<file path="config.mk">
export PLATFORM = asap7
export DESIGN_NAME = traffic_light_monitor
export DESIGN_NICKNAME = d
export VERILOG_FILES = /design/src/rtl/traffic_pkg.sv /design/src/rtl/dwell_counter.sv /design/src/rtl/traffic_light_monitor.sv
export SDC_FILE = /design/constraint.sdc
export NUM_CORES = 1
export LEC_CHECK = 0
export ABC_AREA = 1
export CORE_ASPECT_RATIO = 2
export CORE_UTILIZATION = 40
export CORNER = BC
export DETAILED_ROUTE_END_ITERATION = 7
export DONT_BUFFER_PORTS = 1
export GPL_TIMING_DRIVEN = 0
export SLEW_MARGIN = 15
export SYNTH_ARGS = -nofsm -noshare
export SYNTH_HDL_FRONTEND = slang
export SYNTH_SLANG_ARGS = --single-unit
</file>
<file path="constraint.sdc">
# times in ps, capacitances in fF
create_clock -name clk -period 490 [get_ports clk]
set_input_delay 49 -clock clk [delete_from_list [all_inputs] [get_ports clk]]
set_output_delay 49 -clock clk [all_outputs]
set_load 1 [all_outputs]
</file>
<file path="src/rtl/traffic_pkg.sv">
// Shared definitions for the traffic light monitor.
//   - Lamp encodings (one-hot, bit 0 = Green, bit 1 = Yellow, bit 2 = Red).
//   - Fault codes reported on fault_code.
//   - Monitor FSM state type.
//   - Small helpers: one-hot test, illegal colour step test, dwell limit lookup.
package traffic_pkg;

    localparam logic [2:0] GREEN  = 3'b001;
    localparam logic [2:0] YELLOW = 3'b010;
    localparam logic [2:0] RED    = 3'b100;
    localparam logic [2:0] OFF    = 3'b000;

    typedef enum logic [2:0] {
        NONE     = 3'd0,
        ILLEGAL  = 3'd1,
        CONFLICT = 3'd2,
        DWELL    = 3'd3,
        SEQUENCE = 3'd4
    } fault_code_t;

    typedef enum logic {
        NORMAL = 1'b0,
        FLASH  = 1'b1
    } state_t;

    function automatic logic is_onehot(input logic [2:0] v);
        return (v == GREEN) || (v == YELLOW) || (v == RED);
    endfunction

    // Skipping a colour in the G -> Y -> R -> G cycle is a sequence error.
    function automatic logic bad_step(input logic [2:0] prev, input logic [2:0] cur);
        return ((prev == GREEN)  && (cur == RED))    ||
               ((prev == YELLOW) && (cur == GREEN))  ||
               ((prev == RED)    && (cur == YELLOW));
    endfunction

    // Red has no dwell limit; 15 can never be exceeded by a saturating 4-bit count.
    function automatic logic [3:0] dwell_limit(input logic [2:0] colour,
                                               input int         max_green,
                                               input int         max_yellow);
        if (colour == GREEN)
            return 4'(max_green);
        else if (colour == YELLOW)
            return 4'(max_yellow);
        else
            return 4'd15;
    endfunction

endpackage

</file>
<file path="src/rtl/dwell_counter.sv">
// Counts consecutive cycles one direction shows the same colour and flags
// when a Green or Yellow run would exceed its limit.
// Ports:
//   clk, rst     clock, asynchronous active-high reset
//   clear        zero the count and forget the last colour
//   colour [3]   lamp command sampled this cycle
//   limit  [4]   maximum legal run length for the current colour
//   over_limit   current sample makes the run longer than limit
module dwell_counter
    import traffic_pkg::*;
(
    input  logic       clk,
    input  logic       rst,
    input  logic       clear,
    input  logic [2:0] colour,
    input  logic [3:0] limit,
    output logic       over_limit
);

    logic [3:0] count_reg;
    logic [2:0] colour_reg;
    logic [4:0] count_now;
    logic [3:0] count_next;

    // Run length including the current sample; a zero count means no history,
    // so the first sample of any colour starts a fresh run at 1.
    always_comb begin
        count_now = 5'd1;
        if ((colour == colour_reg) && (count_reg != 4'd0))
            count_now = {1'b0, count_reg} + 5'd1;
        count_next = count_now[4] ? 4'd15 : count_now[3:0];
        over_limit = ((colour == GREEN) || (colour == YELLOW)) &&
                     (count_now > {1'b0, limit});
    end

    always_ff @(posedge clk or posedge rst) begin
        if (rst) begin
            count_reg  <= 4'd0;
            colour_reg <= OFF;
        end else if (clear) begin
            count_reg  <= 4'd0;
            colour_reg <= OFF;
        end else begin
            count_reg  <= count_next;
            colour_reg <= colour;
        end
    end

endmodule

</file>
<file path="src/rtl/traffic_light_monitor.sv">
// Safety monitor between a traffic light controller and the lamp drivers.
// In NORMAL the lamp commands pass through with one cycle of latency. Any
// illegal, conflicting, over-long or out-of-sequence command latches a fault
// and switches both directions to flashing Red until a clear request arrives
// together with a safe command pair.
// Optional feature: define MONITOR_DWELL_CHECK_EN to build the per-direction
// dwell counters and report code 3 (DWELL); without it MAX_GREEN/MAX_YELLOW
// are unused.
// Parameters:
//   MAX_GREEN   longest legal Green run (1..14)
//   MAX_YELLOW  longest legal Yellow run (1..14)
//   FLASH_DIV   cycles per half-period of the fault flash (1..15)
// Ports:
//   clk, rst          clock, asynchronous active-high reset
//   light_a, light_b  controller lamp commands (001 G, 010 Y, 100 R)
//   clr_fault         request to leave the fault state
//   lamp_a, lamp_b    registered lamp drive
//   fault             fault latched (FLASH state)
//   fault_code        cause of the latched fault
module traffic_light_monitor
    import traffic_pkg::*;
#(
    parameter int MAX_GREEN  = 6,
    parameter int MAX_YELLOW = 2,
    parameter int FLASH_DIV  = 2
) (
    input  logic       clk,
    input  logic       rst,
    input  logic [2:0] light_a,
    input  logic [2:0] light_b,
    input  logic       clr_fault,
    output logic [2:0] lamp_a,
    output logic [2:0] lamp_b,
    output logic       fault,
    output logic [2:0] fault_code
);

    state_t      state_reg,   state_next;
    fault_code_t code_reg,    code_next;
    logic [2:0]  lamp_a_reg,  lamp_a_next;
    logic [2:0]  lamp_b_reg,  lamp_b_next;
    logic [2:0]  prev_a_reg,  prev_a_next;
    logic [2:0]  prev_b_reg,  prev_b_next;
    logic        hist_reg,    hist_next;
    logic [3:0]  div_reg,     div_next;
    logic        phase_reg,   phase_next;

    logic        illegal;
    logic        conflict;
    logic        dwell_hit;
    logic        seq_hit;
    logic        clear_ok;
    fault_code_t detected;

    // ------------------------------------------------------------------
    // Dwell checking
    // ------------------------------------------------------------------
`ifdef MONITOR_DWELL_CHECK_EN
    logic [2:0] dir_light [2];
    logic [1:0] dir_over;

    assign dir_light[0] = light_a;
    assign dir_light[1] = light_b;

    generate
        for (genvar gi = 0; gi < 2; gi++) begin : g_dwell
            dwell_counter u_dwell (
                .clk        (clk),
                .rst        (rst),
                // Counters only run in NORMAL, so leaving FLASH starts fresh runs.
                .clear      (state_reg == FLASH),
                .colour     (dir_light[gi]),
                .limit      (dwell_limit(dir_light[gi], MAX_GREEN, MAX_YELLOW)),
                .over_limit (dir_over[gi])
            );
        end
    endgenerate

    assign dwell_hit = |dir_over;
`else
    assign dwell_hit = 1'b0;
`endif

    // ------------------------------------------------------------------
    // Fault detection on the current sample
    // ------------------------------------------------------------------
    always_comb begin
        illegal  = !is_onehot(light_a) || !is_onehot(light_b);
        conflict = !illegal && (light_a != RED) && (light_b != RED);
        seq_hit  = hist_reg && (bad_step(prev_a_reg, light_a) ||
                                bad_step(prev_b_reg, light_b));
        clear_ok = clr_fault && !illegal && !conflict;

        if (illegal)
            detected = ILLEGAL;
        else if (conflict)
            detected = CONFLICT;
        else if (dwell_hit)
            detected = DWELL;
        else if (seq_hit)
            detected = SEQUENCE;
        else
            detected = NONE;
    end

    // ------------------------------------------------------------------
    // Next-state and output logic
    // ------------------------------------------------------------------
    always_comb begin
        state_next  = state_reg;
        code_next   = code_reg;
        lamp_a_next = lamp_a_reg;
        lamp_b_next = lamp_b_reg;
        prev_a_next = prev_a_reg;
        prev_b_next = prev_b_reg;
        hist_next   = hist_reg;
        div_next    = div_reg;
        phase_next  = phase_reg;

        case (state_reg)
            NORMAL: begin
                if (detected != NONE) begin
                    // The offending sample is replaced by the first Red phase.
                    state_next  = FLASH;
                    code_next   = detected;
                    lamp_a_next = RED;
                    lamp_b_next = RED;
                    hist_next   = 1'b0;
                    div_next    = 4'd0;
                    phase_next  = 1'b0;
                end else begin
                    lamp_a_next = light_a;
                    lamp_b_next = light_b;
                    prev_a_next = light_a;
                    prev_b_next = light_b;
                    hist_next   = 1'b1;
                end
            end

            FLASH: begin
                hist_next = 1'b0;
                if (clear_ok) begin
                    // The clearing sample is safe, so it drives the lamps
                    // directly; sequence history restarts from the next sample.
                    state_next  = NORMAL;
                    code_next   = NONE;
                    lamp_a_next = light_a;
                    lamp_b_next = light_b;
                    div_next    = 4'd0;
                    phase_next  = 1'b0;
                end else if (div_reg == 4'(FLASH_DIV - 1)) begin
                    div_next    = 4'd0;
                    phase_next  = !phase_reg;
                    // New phase 1 is dark, phase 0 is Red.
                    lamp_a_next = phase_reg ? RED : OFF;
                    lamp_b_next = phase_reg ? RED : OFF;
                end else begin
                    div_next    = div_reg + 4'd1;
                end
            end

            default: begin
                state_next = NORMAL;
            end
        endcase
    end

    always_ff @(posedge clk or posedge rst) begin
        if (rst) begin
            state_reg  <= NORMAL;
            code_reg   <= NONE;
            lamp_a_reg <= RED;
            lamp_b_reg <= RED;
            prev_a_reg <= OFF;
            prev_b_reg <= OFF;
            hist_reg   <= 1'b0;
            div_reg    <= 4'd0;
            phase_reg  <= 1'b0;
        end else begin
            state_reg  <= state_next;
            code_reg   <= code_next;
            lamp_a_reg <= lamp_a_next;
            lamp_b_reg <= lamp_b_next;
            prev_a_reg <= prev_a_next;
            prev_b_reg <= prev_b_next;
            hist_reg   <= hist_next;
            div_reg    <= div_next;
            phase_reg  <= phase_next;
        end
    end

    assign lamp_a     = lamp_a_reg;
    assign lamp_b     = lamp_b_reg;
    assign fault      = (state_reg == FLASH);
    assign fault_code = code_reg;

endmodule

</file>
==> impl_results.md, run 1 <==
* Post-synthesis cell area at 21.7 um2
* Share of layout cells above drive strength 1 at 17.3%
* Core Area at 53.2 um2
* Final Cycle Share at 41.2%
* Cells after Synth at 160
* Worst Path Buf+Inv at 2
* Nets@finish at between 150 and 200
* 1st-pass router iterations at 4
* Most common cell on crit path: OAI21x1
* Crit Path Category: flop to flop
* # fillers at roughly 290
* Compound-gate portion of the synthesized area at 14.8%
* Row count at 38
* Main combinational cell family by area after synthesis: simple AND/OR/NAND/NOR gates
* Simple-gate area share of the yosys netlist at 34.4%
* Top sig layer: M5
* Required @ worst endpoint at 514 ps
* Total placed cells including tap cells at approximately 260
* Async S/R FF share, synth at 100%
* Antenna diodes at 0
* Yosys top cell area share at between 30% and 40%
* Yosys warns at 1
* Type of the most critical hold path: input port to flop
* Status: completed
* Clock sink count at 22
* CP startpoint kind: flop
* Fmax at between 4 and 5 GHz
* M3 routed WL at 230 um
* Sequential share of the synthesized area at 38.4%
* Max reg flops at 4
* Pin count of the biggest net entering global routing at 23
* Critical path's slowest cell: DFFASRHQNx1
* Post-synthesis xor/xnor area fraction at 1.48%
* First DRT Iteration DRCs at 50
* Post-CTS Hold Buffers at 0
* IO buf count at 0
* Fin crit period at just over 200 ps
* DP HPWL at between 300 and 400 um
* M2 Wirelength at between 100 and 150 um
* Max cap viols at 0
* Distinct cells, synth at 27
* Worst VDD drop at roughly 2500 uV
* Avg Cell Area, Syn at ~0.14 um2
* Clock latency at the later pin of the worst-skew pair at 37 ps
* Area delta synth->final at 16.2%
* Critical path, cell by cell: INVx1, AND3x1, NAND2x1, NAND3x1, NOR2x1, OAI21x1, BUFx3, AOI21x1, OAI21x1
* Remaining global-route overflow at 0
* Root buffer cell: BUFx2
* Setup crit end kind: flop
* Worst-margin pin slew at ~140 ps
* Setup slack after layout at ~290 ps
* Num CTS Buffers at 3
* Slew headroom at between 50 and 60%
* Remaining DRCs at 0
* Yosys reg bits at 22
* DR WL M4 at 17 um
* Tot GR Track Use at under 10%
* Synth area leader: DFFASRHQNx1
* Die X at just over 7 um
* Final setup violation count at 0
* Hold Fails Final Rpt at 0
* RSZ-0062 raised after global routing: no
* Synthesized-area fraction occupied by adder cells at 0%
* Synth Flop Type: DFFASRHQNx1
* Sum Neg Setup Slack at 0 ps
* I/O pin cnt at 19
* Clock skew at 3.17 ps
* Critical Path Fanout Max at 10
* Vias in the first global route at about 1400
* Setup Slack @ Placement at between 200 and 300 ps
* Total number of vias at about 1300
* Area contributors post-synth: DFFASRHQNx1 (38%), NOR2x1 (8.5%), NAND3x1 (7.4%), OAI21x1 (7.0%), NAND2x1 (5.2%)
* Final Total Pwr at ~0.21 mW
* Final WL at ~380 um
* Pwr dens at ~8500 nW/um2
* H-tree levels at 1
* CTS tree: done
* Final cell count without fillers at around 260
* CTS max path bufs at 2
* CTS resizes at 0
* Postcts setup bufs at 0
* Final GP Congestion at roughly 0.50
* Top delay family on crit path: simple AND/OR/NAND/NOR gates
* Util after Layout at between 40% and 50%
* First-pass GRT wire length at 633 um
* Max stage delay on crit path at just under 50 ps
* Max Slew Vio Count at 0
* P_leak at 12.3 nW
* CTS clk-pin slew, worst paths at 28 ps
* Starting density of the core at between 40% and 50%
* Mean number of vias per cell at ~5
* Die Y at between 10 and 15 um
* Crit path arrival time at 225 ps
* Detail Route Antenna Nets at 0
* Die area at between 80 and 90 um2
* WL per Instance at between 1 and 1.5 um
per-layer routing:
layer	GRT usage (%)	vias to the layer above
M1	-	524
M2	9.66	728
M3	14.0	43
M4	1.29	16
M5	2.54	0
M6	0	0
M7	0	-
worst paths after layout:
kind,end,slack [ps],startpoint,depth (start not counted)
min in group asynchronous,fault_code[0],29,rst,1
worst min-delay path,lamp_a[0],10,light_a[0],2
max in group asynchronous,lamp_b[2],406,rst,1
worst max register to register,lamp_b[2],288,prev_b_reg[2],9
worst min register to register,fault_code[2],39,fault_code[2],1
worst max-delay path,lamp_b[2],288,prev_b_reg[2],9
cell families (layout without fill, tap and decap cells):
kind of cell	count (synthesis)	after routing
AOI/OAI and AO/OA	29	29
other	1	22
and+or+nand+nor	68	68
xor gates and xnor gates	2	2
DFF	22	22
buffers and inverters	38	42
power by group:
| part | internal, mW | leakage, nW | switching [mW] |
|---|---|---|---|
| clock network | 0.0175 | 0.283 | 0.0215 |
| logic | 0.0365 | 9.58 | 0.0464 |
| registers | 0.0788 | 2.42 | 0.0133 |
worst register-to-register path: stages, from the launching register on:
cell and delay (ps):
DFFASRHQNx1 50, INVx1 12, AND3x1 21, NAND2x1 9, NAND3x1 14, NOR2x1 15, OAI21x1 19, BUFx3 26
AOI21x1 12, OAI21x1 11
Yosys cell counts (2+ instances only):
cell	n
INVx2	2
OR3x1	2
OR4x1	2
NAND2x2	2
OAI22x1	2
DFFASRHQNx1	22
AND2x2	3
NOR2x2	5
AND3x1	6
NOR2x1	21
OAI21x1	13
AOI21x1	6
INVx1	25
AND3x4	2
NAND2x1	13
BUFx6f	4
AO21x1	8
INVx3	4
NAND3x1	10
layout make-up:
class	count	area (um2)	share of cell area, %
sequential	22	8.34	33.0
multi-input combinational	99	11.0	43.6
tap	76	2.22	8.77
buffer	6	0.744	2.94
tie	22	0.962	3.81
inverter	32	1.60	6.35
clock buffer	4	0.394	1.56
through the flow:
step           hold WS, ps  area [um2]
6_report              9.91        25.3
5_1_grt               8.08        25.3
4_1_cts               9.62        25.3
3_5_place_dp          38.6        24.9
3_3_place_gp          38.2        24.9
2_1_floorplan         36.9        22.7
placed cells by master (no fill, tap or decap), types with 2 or more instances in the layout:
cell / count
INVx1: 25
DFFASRHQNx1: 22
TIEHIx1: 22
NOR2x1: 21
NAND2x1: 13
OAI21x1: 13
NAND3x1: 10
AO21x1: 8
AND3x1: 6
AOI21x1: 6
NOR2x2: 5
INVx3: 4
BUFx6f: 4
BUFx2: 4
AND2x2: 3
AND3x4: 2
INVx2: 2
OR3x1: 2
NAND2x2: 2
OR4x1: 2
OAI22x1: 2
No activity file was read; power rests on OpenSTA's default activity.
==> run 2, diff against run 1 <==
--- a/config.mk
+++ b/config.mk
@@ -5,7 +5,7 @@
 export SDC_FILE = /design/constraint.sdc
 export NUM_CORES = 1
 export LEC_CHECK = 0
-export ABC_AREA = 1
+export ABC_AREA = 0
 export CORE_ASPECT_RATIO = 2
 export CORE_UTILIZATION = 40
 export CORNER = BC
==> constraint.sdc (replaced) <==
# times in ps, capacitances in fF
create_clock -name clk -period 200 [get_ports clk]
set_input_delay 20 -clock clk [delete_from_list [all_inputs] [get_ports clk]]
set_output_delay 20 -clock clk [all_outputs]
set_load 1 [all_outputs]
==> run 2 against run 1 <==
  * The run now ends with setup timing unresolved
  * Via count rose by 16%
  * Non-clock buffer count rose by 16
  * First-iteration DRC count rose by 10%
==> impl_results.md, run 2 <==
* Remaining DRCs at 0 (unchanged)
* Yosys top cell area share at 42.1% (+3.8 points)
* # fillers at 299 (+2.7%)
* Most Used Layer, Global Route: M3
* M2 Wirelength at 136 um (+18%)
* Clock sink count at 22 (unchanged)
* Row count at 36 (-5.3%)
* Final Total Pwr at 0.500 mW (+130%)
* M4 Track Usage GR at 1.38% (+0.098 points)
* Reg-to-reg slack, setup at -5 ps (-293 ps)
* WL per Instance at 1.75 um (+20%)
* Yosys warns at 1 (unchanged)
* Nets@finish at 191 (-2.1%)
* Synth Flop Type: DFFASRHQNx1
* Logic depth of the worst path, buffers included at 7 (-2)
* Most common cell in the netlist: INVx1
* IO buf count at 0 (unchanged)
* Cells after Synth at 143 (-11%)
* Fin crit period at 205 ps (+2.76 ps)
* Crit Path Category: flop to flop
* Pwr dens at 20500 nW/um2 (+140%)
* DR WL M4 at 22 um (+29%)
* Total number of vias at 1518 (+16%)
* Max Slew Vio Count at 0 (unchanged)
* I/O pin cnt at 19 (unchanged)
* Worst Path Buf+Inv at 2 (unchanged)
* Top delay family on crit path: compound AO/OA/AOI/OAI gates
* Starting density of the core at 41.5% (+0.58 points)
* Avg Cell Area, Syn at 0.138 um2 (+1.9%)
* Max reg flops at 4 (unchanged)
* Slew headroom at 55.2% (-0.96 points)
* Max stage delay on crit path at 52 ps (+3 ps)
* Clock latency at the later pin of the worst-skew pair at 36 ps (about the same)
* Die Y at 11.9 um (-3.8%)
* CTS max path bufs at 2 (unchanged)
* Num CTS Buffers at 3 (unchanged)
* Final GP Congestion at 0.494 (-1.8%)
* First DRT Iteration DRCs at 55 (+10%)
* Worst-margin pin slew at 143 ps (+3.07 ps)
* Area contributors post-synth: DFFASRHQNx1 (42%), INVx1 (6.2%), AOI21x1 (5.9%), AO32x1 (5.3%), AND4x1 (4.1%)
* Setup crit end kind: flop
* Hold WS at 1.96 ps (-7.95 ps)
* Critical path's slowest cell: DFFASRHQNx1
* Die area at 83.3 um2 (-7.0%)
* Hold Fails Final Rpt at 0 (unchanged)
* CTS tree: done
* Max cap viols at 0 (unchanged)
* Vias in the first global route at 1486 (+7.4%)
* Final Cycle Share at 102% (+61 points)
* FF-to-FF Start: prev_a_reg[2]
* Final cell count without fillers at 253 (-3.1%)
* Critical Path Fanout Max at 4 (-6)
* Fmax at 4.89 GHz (-1.4%)
* Setup slack after layout at -4.66 ps (-293 ps)
* Most frequent cells in the layout: INVx1 (28), DFFASRHQNx1 (22), TIEHIx1 (22)
* P_leak at 12.5 nW (+1.7%)
* Tot GR Track Use at 6.82% (+1.1 points)
* Depth of the most critical reg-to-reg path at 7 (-2)
* M3 GRT Util at 16.8% (+2.8 points)
* Crit path from: prev_a_reg[2]
* Final setup violation count at 8 (+8)
* CP startpoint kind: flop
* Mean number of vias per cell at 6.00 (+19%)
* CTS clk-pin slew, worst paths at 30 ps (about the same)
* Worst Setup EP: lamp_b[2]
* First-pass GRT wire length at 721 um (+14%)
* 1st-pass router iterations at 3 (-1)
* Worst VDD drop at 4450 uV (+76%)
* Grt M2 use at 12.1% (+2.4 points)
* Core Area at 47.8 um2 (-10%)
* Total placed cells including tap cells at 236 (-8.2%)
* Die X at 6.97 um (-3.3%)
* Yosys reg bits at 22 (unchanged)
* Commonest non-fill, non-tap cell in the layout: INVx1
* Type of the most critical hold path: input port to asynchronous set/reset pin
* Sequential share of the synthesized area at 42.1% (+3.8 points)
* RR Endpoint: lamp_b[2]
* Status: complete, but fails checks
* Post-synthesis cell area at 19.8 um2 (-8.9%)
* M3 routed WL at 262 um (+14%)
* Distinct cells, synth at 35 (+30%)
* Synth area leader: DFFASRHQNx1
* Root buffer cell: BUFx2
* Required @ worst endpoint at 224 ps (-290 ps)
* Final WL at 443 um (+17%)
* Antenna diodes at 0 (unchanged)
* Async S/R FF share, synth at 100% (unchanged)
* H-tree levels at 1 (unchanged)
* Detail Route Antenna Nets at 0 (unchanged)
* Pin count of the biggest net entering global routing at 23 (unchanged)
* RSZ-0062 raised after global routing: yes
* DP HPWL at 338 um (+6.2%)
* Critical path, cell by cell: INVx1, OR4x1, AO21x1, OA211x2, OA21x2, INVx3, AO221x2
* Clock skew at 3.71 ps (+0.533 ps)
* Commonest cells in the netlist: INVx1 (28), DFFASRHQNx1 (22), AOI21x1 (10)
* Crit path arrival time at 228 ps (+3 ps)
* Failing checks: setup timing
* Share of layout cells above drive strength 1 at 28.7% (+11 points)
* Remaining global-route overflow at 0 (unchanged)
* Area delta synth->final at 23.3%
[run 2: changes by cell type after synthesis, sizes merged, moves of 8 or more]
cell / delta
NOR2: -22
AO32: +9
AND4: +8
NAND2: -13
OAI21: -13
NAND3: -9
[run 2: logic make-up (layout without fill, tap and decap cells)]
kind of cell / Yosys count / after routing / synth area share, %
xor+xnor: 2 / 2 / 1.69
other cells: 1 / 22 / 0.221
flops: 22 / 22 / 42.1
simple gates: 39 / 39 / 20.4
compound gates: 39 / 39 / 23.3
buf+inv: 40 / 57 / 12.3
[run 2: how the worst min path moves through the flow]
stage / from / end / slack, ps / depth (start not counted)
2_1_floorplan: light_a[0] / lamp_a[0] / 22 / 1
3_3_place_gp: light_a[1] / lamp_a[1] / 23 / 1
3_5_place_dp: light_b[0] / lamp_b[0] / 24 / 1
4_1_cts: rst / lamp_b[0] / 3 / 1
5_1_grt: light_a[0] / prev_a_reg[0] / 3 / 3
6_report: rst / lamp_b[1] / 2 / 1
[run 2: per-stage QoR]
step	TNS (ps)	setup slack (ps)	util, %	cell area (um2)
2_1_floorplan	0	5.14	-	20.7
3_3_place_gp	-16.7	-5.08	47.8	22.8
3_5_place_dp	-24.9	-6.53	47.8	22.8
4_1_cts	-5.80	-3.08	50.9	24.3
5_1_grt	-71.0	-8.95	51.1	24.4
6_report	-17.6	-4.66	51.1	24.4
[run 2: layout make-up]
class / count / area [um2] / share of cell area (%)
plain buffers: 9 / 1.04 / 4.24
clock buffers: 4 / 0.394 / 1.61
inverters: 31 / 1.46 / 5.97
multi-input cells: 80 / 8.98 / 36.8
flip-flops and latches: 22 / 8.34 / 34.1
well taps: 72 / 2.10 / 8.60
tie cells: 22 / 0.962 / 3.94
repair buffers: 13 / 1.15 / 4.72
[run 2: report_power, final]
part	switching, mW	internal, mW
registers	0.0253	0.200
clock network	0.0526	0.0430
logic	0.0886	0.0904
total	0.166	0.333
[run 2: routing by layer]
metal  vias up  share of wire, %
M1         559                 -
M2         860                31
M3          79                59
M4          20               5.0
M5           0               4.7
M6           0                 0
M7           -                 0
[run 2: repair_timing]
action / CTS / global route
setup buffers: 5 / 1
gates resized for setup: 2 / 0
hold endpoints to repair: 4 / 0
endpoints found under the setup margin: 13 / 15
pin swaps: 9 / 7
hold buffers: 7 / 0
==> run 3, diff against run 2 <==
--- a/config.mk
+++ b/config.mk
@@ -12,6 +12,7 @@
 export DETAILED_ROUTE_END_ITERATION = 7
 export DONT_BUFFER_PORTS = 1
 export GPL_TIMING_DRIVEN = 0
+export PLACE_DENSITY_LB_ADDON = 0.08
 export SLEW_MARGIN = 15
 export SYNTH_ARGS = -nofsm -noshare
 export SYNTH_HDL_FRONTEND = slang
==> run 3 against run 2 <==
  * The run still ends with setup timing unresolved
  * Combinational power hardly changed
  * Utilization is 0.21 points lower
  * Hold slack worse by 1.2 ps
  * Die area stayed put
  * Final cell count stayed put
  * Non-clock buffer count stayed put
  * Clock skew is 0.35 ps lower
  * Register-to-register slack hardly changed
  * Critical path depth stayed put
  * Global-route usage is 0.32 points higher
  * Maximum frequency is 0.35% higher
  * Largest cell class unchanged
  * Largest power group unchanged
==> impl_results.md, run 3 (synthesized netlist as in run 2, its figures left out) <==
* Share of layout cells above drive strength 1 at 28.7% (unchanged)
* Final setup violation count at 4 (-4)
* WL per Instance at 1.82 um (+3.8%)
* I/O pin cnt at 19 (unchanged)
* Type of the most critical hold path: input port to asynchronous set/reset pin
* Remaining DRCs at 0 (unchanged)
* Mean number of vias per cell at 5.98 (-0.26%)
* Crit path arrival time at 229 ps (about the same)
* Most frequent cells in the layout: INVx1 (28), DFFASRHQNx1 (22), TIEHIx1 (22)
* DP HPWL at 346 um (+2.2%)
* Reg-to-reg slack, setup at -4 ps (about the same)
* Failing checks: setup timing
* Required @ worst endpoint at 225 ps (about the same)
* Max reg flops at 4 (unchanged)
* Final GP Congestion at 0.521 (+5.5%)
* H-tree levels at 1 (unchanged)
* Detail Route Antenna Nets at 0 (unchanged)
* Num CTS Buffers at 3 (unchanged)
* Die Y at 11.9 um (unchanged)
* Setup Slack @ Placement at -5.88 ps (+0.653 ps)
* Crit Path Category: flop to flop
* Die X at 6.97 um (unchanged)
* Tot GR Track Use at 7.13% (+0.32 points)
* Pwr dens at 19900 nW/um2 (-2.9%)
* Placed cell area at 22.8 um2 (unchanged)
* Antenna diodes at 0 (unchanged)
* Starting density of the core at 41.5% (unchanged)
* FF-to-FF Start: prev_b_reg[2]
* Critical Path Fanout Max at 4 (unchanged)
* Area delta synth->final at 22.8%
* # fillers at 293 (-2.0%)
* CTS max path bufs at 2 (unchanged)
* Remaining global-route overflow at 0 (unchanged)
* RR Endpoint: lamp_b[2]
* Root buffer cell: BUFx2
* Vias in the first global route at 1483 (-0.20%)
* First DRT Iteration DRCs at 54 (-1.8%)
* Clock latency at the later pin of the worst-skew pair at 37 ps (about the same)
* Clock sink count at 22 (unchanged)
* Slew headroom at 55.8% (+0.67 points)
* Final Instance Area at 24.3 um2 (-0.42%)
* Die area at 83.3 um2 (unchanged)
* Setup slack after layout at -3.95 ps (+0.716 ps)
* P_leak at 12.4 nW (-0.40%)
* Max cap viols at 0 (unchanged)
* RSZ-0062 raised after global routing: yes
* Final WL at 460 um (+3.8%)
* Setup crit end kind: flop
* Nets@finish at 191 (unchanged)
* First-pass GRT wire length at 744 um (+3.2%)
* Pin count of the biggest net entering global routing at 23 (unchanged)
* CTS tree: done
* Hold Fails Final Rpt at 0 (unchanged)
* Status: complete, but fails checks
* Crit path from: prev_b_reg[2]
* Commonest non-fill, non-tap cell in the layout: INVx1
* CTS clk-pin slew, worst paths at 31 ps (+2 ps)
* 1st-pass router iterations at 3 (unchanged)
* Total number of vias at 1514 (-0.26%)
* Fin crit period at 204 ps (-0.716 ps)
* Max Slew Vio Count at 0 (unchanged)
* Clock skew at 3.36 ps (-0.351 ps)
* Final Cycle Share at 102% (-0.36 points)
* Fmax at 4.90 GHz (+0.35%)
* IO buf count at 0 (unchanged)
* Worst-margin pin slew at 141 ps (-2.15 ps)
* CP startpoint kind: flop
* Core Area at 47.8 um2 (unchanged)
* Worst VDD drop at 5290 uV (+19%)
* Depth of the most critical reg-to-reg path at 7 (unchanged)
* Row count at 36 (unchanged)
-- run 3: cell count changes in the layout (fill, tap and decap cells not counted) --
| cell | change |
|---|---|
| BUFx8 | -1 |
| INVx3 | +1 |
-- run 3: critical path: stages, from the launching register on --
cell	delay, ps
DFFASRHQNx1	53
INVx1	9
OR4x1	23
AO21x1	17
OA211x2	34
OA21x2	25
INVx3	7
AO221x2	20
-- run 3: layout make-up --
| class | count | area [um2] | share of cell area, % |
|---|---|---|---|
| clock inverters | 1 | 0.0729 | 0.300 |
| tie cells | 22 | 0.962 | 3.96 |
| flip-flops and latches | 22 | 8.34 | 34.3 |
| clock buffers | 3 | 0.219 | 0.899 |
| multi-input cells | 80 | 8.98 | 36.9 |
| well taps | 72 | 2.10 | 8.63 |
| plain buffers | 9 | 1.04 | 4.26 |
| repair buffers | 13 | 1.15 | 4.74 |
| inverters | 31 | 1.46 | 6.00 |
-- run 3: worst max path at each step --
| stage | to | slack, ps | cells past startpoint |
|---|---|---|---|
| 6_report | lamp_b[2] | -4 | 7 |
| 5_1_grt | lamp_b[2] | -8 | 7 |
| 4_1_cts | lamp_b[2] | -4 | 7 |
| 3_5_place_dp | div_reg[3] | -6 | 7 |
| 3_3_place_gp | fault_code[1] | -5 | 7 |
| 2_1_floorplan | fault_code[1] | 5 | 7 |
-- run 3: through the flow --
step                setup TNS, ps  hold WS, ps  power (mW)  cells  util (%)
CTS                         -10.1         1.94       0.484    252      50.7
global placement            -19.8         23.2       0.398    236      47.8
global route                -49.1         3.40       0.500    253      50.9
finish                      -8.60        0.761       0.484    253      50.9
floorplan                       0         22.0       0.380    164         -
detailed placement          -30.5         23.5       0.402    236      47.8
-- run 3: timing repair --
item,CTS,global route
resized for setup,2,0
setup buffers,5,1
endpoints found under the setup margin,13,16
endpoints found under the hold margin,4,0
hold buffers,7,0
pin swaps,8,10
-- run 3: metal layers --
layer | global-route usage [%] | wire length [um]
M2 | 12.8 | 144
M3 | 17.3 | 269
M4 | 1.68 | 27
M5 | 2.32 | 18
M6 | 0 | 0
M7 | 0 | 0
-- run 3: report_power, final --
part,switching (mW),internal [mW],leakage [nW],total (mW)
clock network,0.0564,0.0235,0.179,0.0799
registers,0.0261,0.200,2.56,0.226
logic,0.0876,0.0899,9.71,0.178
